==> src/rtl/msk_tx_pkg.sv <==
// Shared definitions for the MSK transmit datapath: default widths, rounding
// and saturation helpers, and the quadrant encoding used by the sin/cos table.
package msk_tx_pkg;

    localparam int WIDTH_DEF       = 16;
    localparam int DDS_WIDTH_DEF   = 16;
    localparam int PHASE_WIDTH_DEF = 32;
    localparam int LUT_ADDR_W_DEF  = 10;

    typedef enum logic [1:0] {Q0, Q1, Q2, Q3} quadrant_t;

    // Half an output LSB once the product is shifted right by dds_width-1.
    function automatic logic signed [63:0] round_const(input int dds_width);
        return 64'sd1 <<< (dds_width - 2);
    endfunction

    function automatic logic signed [63:0] saturate(input logic signed [63:0] x,
                                                    input int               width);
        logic signed [63:0] hi;
        logic signed [63:0] lo;
        hi = (64'sd1 <<< (width - 1)) - 64'sd1;
        lo = -(64'sd1 <<< (width - 1));
        if (x > hi) begin
            return hi;
        end else if (x < lo) begin
            return lo;
        end
        return x;
    endfunction

endpackage

==> src/rtl/tx_sincos_lut.sv <==
// Quarter-wave cos/sin table with registered outputs; the stored quarter is
// built at elaboration and mirrored/negated per quadrant.
module tx_sincos_lut
    import msk_tx_pkg::*;
#(
    parameter int DDS_WIDTH  = DDS_WIDTH_DEF,
    parameter int LUT_ADDR_W = LUT_ADDR_W_DEF
) (
    input  logic                        clk,
    input  logic                        en,
    input  logic [LUT_ADDR_W-1:0]       idx,
    output logic signed [DDS_WIDTH-1:0] cos_out,
    output logic signed [DDS_WIDTH-1:0] sin_out
);

    localparam int RW      = LUT_ADDR_W - 2;
    localparam int QUARTER = 2 ** RW;

    typedef logic [QUARTER*DDS_WIDTH-1:0] table_t;

    function automatic table_t build_table();
        table_t t;
        real    amp;
        real    ang;
        t   = '0;
        amp = real'((2 ** (DDS_WIDTH - 1)) - 1);
        for (int k = 0; k < QUARTER; k++) begin
            ang = 2.0 * 3.14159265358979323846 * real'(k) / real'(4 * QUARTER);
            t[k*DDS_WIDTH +: DDS_WIDTH] = DDS_WIDTH'($rtoi(amp * $cos(ang) + 0.5));
        end
        return t;
    endfunction

    localparam table_t TABLE = build_table();

    quadrant_t                    quad;
    logic [RW-1:0]                r;
    logic [RW-1:0]                r_mirror;
    logic signed [DDS_WIDTH-1:0]  c_q;
    logic signed [DDS_WIDTH-1:0]  s_q;
    logic signed [DDS_WIDTH-1:0]  cos_nx;
    logic signed [DDS_WIDTH-1:0]  sin_nx;

    // sin of the in-quadrant angle is the table read backwards; r = 0 maps to
    // the quarter point, which is not stored and is exactly zero.
    always_comb begin
        quad     = quadrant_t'(idx[LUT_ADDR_W-1 -: 2]);
        r        = idx[RW-1:0];
        r_mirror = -r;
        c_q      = TABLE[int'(r)*DDS_WIDTH +: DDS_WIDTH];
        s_q      = (r == '0) ? '0 : TABLE[int'(r_mirror)*DDS_WIDTH +: DDS_WIDTH];
        cos_nx   = c_q;
        sin_nx   = s_q;
        case (quad)
            Q0: begin cos_nx = c_q;  sin_nx = s_q;  end
            Q1: begin cos_nx = -s_q; sin_nx = c_q;  end
            Q2: begin cos_nx = -c_q; sin_nx = -s_q; end
            Q3: begin cos_nx = s_q;  sin_nx = -c_q; end
            default: begin cos_nx = c_q; sin_nx = s_q; end
        endcase
    end

    always_ff @(posedge clk) begin
        if (en) begin
            cos_out <= cos_nx;
            sin_out <= sin_nx;
        end
    end

endmodule

==> src/rtl/tx_rotator.sv <==
// Transmit complex rotator: NCO phase accumulator plus a 4-stage multiply
// pipeline rotating I/Q by e^(+j*theta), with valid/ready flow control.
module tx_rotator
    import msk_tx_pkg::*;
#(
    parameter int WIDTH       = WIDTH_DEF,
    parameter int DDS_WIDTH   = DDS_WIDTH_DEF,
    parameter int PHASE_WIDTH = PHASE_WIDTH_DEF,
    parameter int LUT_ADDR_W  = LUT_ADDR_W_DEF
) (
    input  logic                    clk,
    input  logic                    rst,
    input  logic [PHASE_WIDTH-1:0]  freq_word,
    input  logic                    phase_clr,
    input  logic                    s_valid,
    output logic                    s_ready,
    input  logic signed [WIDTH-1:0] din_i,
    input  logic signed [WIDTH-1:0] din_q,
    output logic                    m_valid,
    input  logic                    m_ready,
    output logic signed [WIDTH-1:0] dout_i,
    output logic signed [WIDTH-1:0] dout_q
);

    localparam int PW = WIDTH + DDS_WIDTH;
    localparam int SW = PW + 1;

    logic                        en;
    logic                        accept;
    logic [PHASE_WIDTH-1:0]      acc;
    logic [LUT_ADDR_W-1:0]       idx_nx;

    logic                        v1, v2, v3;
    logic signed [WIDTH-1:0]     i1, q1, i2, q2;
    logic [LUT_ADDR_W-1:0]       idx1;
    logic signed [DDS_WIDTH-1:0] cos2, sin2;
    logic signed [PW-1:0]        p_ic, p_qs, p_is, p_qc;
    logic signed [SW-1:0]        sum_i, sum_q;
    logic signed [WIDTH-1:0]     sat_i, sat_q;

    assign en      = !m_valid || m_ready;
    assign s_ready = en;
    assign accept  = s_valid && en;
    assign idx_nx  = phase_clr ? '0 : acc[PHASE_WIDTH-1 -: LUT_ADDR_W];

    // The sample accepted with phase_clr sees phase 0, so the next one sees freq_word.
    always_ff @(posedge clk) begin
        if (rst) begin
            acc <= '0;
        end else if (accept) begin
            acc <= phase_clr ? freq_word : acc + freq_word;
        end else if (phase_clr) begin
            acc <= '0;
        end
    end

    always_ff @(posedge clk) begin
        if (en) begin
            i1   <= din_i;
            q1   <= din_q;
            idx1 <= idx_nx;
            i2   <= i1;
            q2   <= q1;
            p_ic <= PW'(i2) * PW'(cos2);
            p_qs <= PW'(q2) * PW'(sin2);
            p_is <= PW'(i2) * PW'(sin2);
            p_qc <= PW'(q2) * PW'(cos2);
        end
    end

    tx_sincos_lut #(
        .DDS_WIDTH  (DDS_WIDTH),
        .LUT_ADDR_W (LUT_ADDR_W)
    ) u_lut (
        .clk     (clk),
        .en      (en),
        .idx     (idx1),
        .cos_out (cos2),
        .sin_out (sin2)
    );

    always_comb begin
        sum_i = {p_ic[PW-1], p_ic} - {p_qs[PW-1], p_qs};
        sum_q = {p_is[PW-1], p_is} + {p_qc[PW-1], p_qc};
        sat_i = WIDTH'(saturate((64'(sum_i) + round_const(DDS_WIDTH)) >>> (DDS_WIDTH - 1), WIDTH));
        sat_q = WIDTH'(saturate((64'(sum_q) + round_const(DDS_WIDTH)) >>> (DDS_WIDTH - 1), WIDTH));
    end

    // Bubbles load zeros so the output bus is quiet whenever m_valid is low.
    always_ff @(posedge clk) begin
        if (rst) begin
            v1      <= 1'b0;
            v2      <= 1'b0;
            v3      <= 1'b0;
            m_valid <= 1'b0;
            dout_i  <= '0;
            dout_q  <= '0;
        end else if (en) begin
            v1      <= accept;
            v2      <= v1;
            v3      <= v2;
            m_valid <= v3;
            dout_i  <= v3 ? sat_i : '0;
            dout_q  <= v3 ? sat_q : '0;
        end
    end

endmodule

==> config.mk <==
export PLATFORM = asap7
export DESIGN_NAME = tx_rotator
export DESIGN_NICKNAME = d
export VERILOG_FILES = /design/src/rtl/msk_tx_pkg.sv /design/src/rtl/tx_sincos_lut.sv /design/src/rtl/tx_rotator.sv
export SDC_FILE = /design/constraint.sdc
export NUM_CORES = 2
export LEC_CHECK = 0
export ABC_CLOCK_PERIOD_IN_PS = 1840
export BUFFER_PORTS_ARGS = -buffer_cell BUFx2_ASAP7_75t_R
export CAP_MARGIN = 20
export CELL_PAD_IN_SITES_DETAIL_PLACEMENT = 1
export CELL_PAD_IN_SITES_GLOBAL_PLACEMENT = 1
export CORE_UTILIZATION = 55
export CORNER = TC
export CTS_CLUSTER_DIAMETER = 15
export CTS_CLUSTER_SIZE = 12
export DETAILED_ROUTE_END_ITERATION = 16
export GPL_TIMING_DRIVEN = 0
export PLACE_DENSITY = 0.95
export SLEW_MARGIN = 30
export SYNTH_ARGS = -nofsm -noshare
export SYNTH_HDL_FRONTEND = slang
export SYNTH_HIERARCHICAL = 1
export SYNTH_MINIMUM_KEEP_SIZE = 0
export SYNTH_SLANG_ARGS = --single-unit
==> constraint.sdc <==
# times in ps, capacitances in fF
create_clock -name clk -period 1840 [get_ports clk]
set_input_delay 368 -clock clk [delete_from_list [all_inputs] [get_ports clk]]
set_output_delay 368 -clock clk [all_outputs]
set_load 2 [all_outputs]
==> summary.txt <==
DR WL/cell: 4.76 µm
routed via count: 95400
CP peak stage delay: 158 ps
gr ovfl total: 0
Total Routing Usage GR: 25.3%
Setup TNS: 0 ps
Worst Hold Class: reg -> reg
cell taking the most area after synthesis: FAx1
Core Region: 1780 µm²
Worst Skew: 17.3 ps
crit path kind: reg -> reg
Arrival @ worst endpoint: 1532 ps
# Max-Cap Violations: 0
worst hold margin: 51.9 ps
largest net degree at the start of global routing: 17
gpl congestion: 0.824
Die X-Extent: 44.2 µm
PortBufs: 93
Hold Fails Final Rpt: 0
initial core utilization: 55.2%
Top Ports: 103
clk sink count: 302
crit end category: flip-flop
htree depth: 1
CP Max Fanout: 10
Max Freq: 0.698 GHz
CTS Hold Bufs: 0
final setup fails: 0
Worst path most repeated cell: FAx1
Rows: 156
Primary FF master, synth: DFFHQNx1
post-synthesis register bit count: 302
status: complete, no violations
nature of the critical path startpoint: flip-flop
Post-CTS Resized: 0
design area: 1010 µm²
die height: 44.2 µm
wirelength, routed: 45200 µm
DR iter-0 viols: 3823
Syn Area/Cell: 0.110 µm²
relative max-transition margin: 21.6%
most frequent cells in the layout: 1783 x INVx1, 1197 x AND2x2, 931 x FAx1, 618 x BUFx2, 496 x XNOR2x2
TritonRoute pass-1 iters: 6
ys async rst share: 0%
area of the multi-input gates: 771 µm²
vias per cell: 10.0
max-slew violations: 0
mapped cell area: 980 µm²
synthesis-to-finish area growth: 3.26%
post-route ant nets: 0
slowest CP cell: FAx1
Placed Area: 1000 µm²
clock latency on the worst-skew pair: 119 ps
Root Driver: BUFx8
Die ar.: 1960 µm²
CTS tree: done
CTS buffer count: 31
post-synthesis sequential area ratio: 8.98%
Cells after Synth: 8935
Final HPWL DP: 32000 µm
vias in the first global route: 85200
Distinct cells, synth: 49
Net count, final: 10100
ratio of cells with drive above 1 in the final layout: 40.6%
final core occ: 57.0%
Worst Tran Pin Value: 251 ps
Diodes inserted: 0
commonest non-fill, non-tap cell in the layout: INVx1
Tcrit/Tclk final: 77.9%
post-synth net total: 9935
RSZ-0062 raised after global routing: no
Clock transition at path regs: 15 ps
Syn. warnings: 33
CP required: 1939 ps
Setup Buffers After CTS: 0
min cycle time layout: 1433 ps
ranking of synthesized cells by area: FAx1 19%, AND2x2 11%, DFFHQNx1 9.0%
Yosys top cell area share: 19.4%
Reg area: 88.1 µm²
Clock Tree Buf Depth: 3
drt drc: 0
fill count: 13400
first-pass GRT wire length: 58600 µm
-- final cells by class --
cell class,count,area share [%]
Buffer,565,4.21
Clock inverter,5,0.0907
Multi-Input combinational cell,6281,76.2
Tap cell,391,1.13
Timing Repair Buffer,131,0.982
Clock buffer,33,0.962
Sequential cell,302,8.70
Inverter,1787,7.73
-- synthesized netlist by cell type, types with 14 or more instances --
master    instances
AND2x2         1197
AND3x1          222
AND4x1           41
AND5x1           14
AO21x1          486
AO221x1         121
AO22x1           53
AO32x1           76
AOI211x1         33
AOI21x1          93
AOI221x1         17
AOI22x1          31
BUFx2           506
BUFx3            47
DFFHQNx1        302
FAx1            931
INVx1          1783
MAJx2           198
NAND2x1         421
NAND3x1          20
NOR2x1          351
NOR3x1           19
OA211x2         195
OA21x2          385
OA22x2           26
OA31x2           18
OAI21x1         100
OAI22x1          23
OR2x2           153
OR3x1           204
OR4x1            56
XNOR2x2         496
XOR2x2          232
-- sequential cells by signal, indices dropped and copies added (netlist names), 32 cells and up --
signal,cells
acc,32
p_ic,32
p_is,32
p_qc,32
p_qs,32
-- kinds of logic after synthesis --
kind of cell               after synthesis  share of synthesized area (%)
buffers and inverters                 2352                           12.3
adders and majority gates             1129                           22.0
xor gates and xnor gates               728                           11.9
and+or+nand+nor                       2715                           24.8
AOI/OAI and AO/OA                     1709                           20.0
DFF                                    302                           8.98
-- per-layer routing --
| metal | wire (µm) | GRT usage [%] | vias to the layer above |
|---|---|---|---|
| M1 | - | - | 26500 |
| M2 | 9520 | 44.8 | 49100 |
| M3 | 19800 | 49.0 | 13900 |
| M4 | 9760 | 18.7 | 4675 |
| M5 | 4370 | 11.7 | 1118 |
| M6 | 1430 | 1.49 | 185 |
| M7 | 355 | 0.359 | - |
-- worst max-delay path, delay by kind of cell, from the launching register on --
family,cells,cell delay [ps]
XOR/XNOR,2,90
AO/OA/AOI/OAI,9,286
adder cells (fa/ha/maj),8,517
buffers and inverters,7,366
AND/OR/NAND/NOR,2,68
flip-flops,1,72
-- path summary, 6_finish.rpt --
check | from | to | slack, ps | cells past startpoint
hold / removal | idx1[2] | idx1[2] | 52 | 1
hold reg to reg | idx1[2] | idx1[2] | 52 | 1
setup / recovery | q2[0] | p_qs[30] | 407 | 28
setup reg to reg | q2[0] | p_qs[30] | 407 | 28
-- per-stage QoR --
step / cells / setup WS, ps
floorplan: 8935 / 744
global placement: 9419 / 563
detailed placement: 9435 / 513
CTS: 9473 / 503
global route: 9495 / 438
finish: 9495 / 407
Power is left out: the tool's default activity adds up to more than one toggle a clock period on the data nets, which glitch-free logic cannot reach.
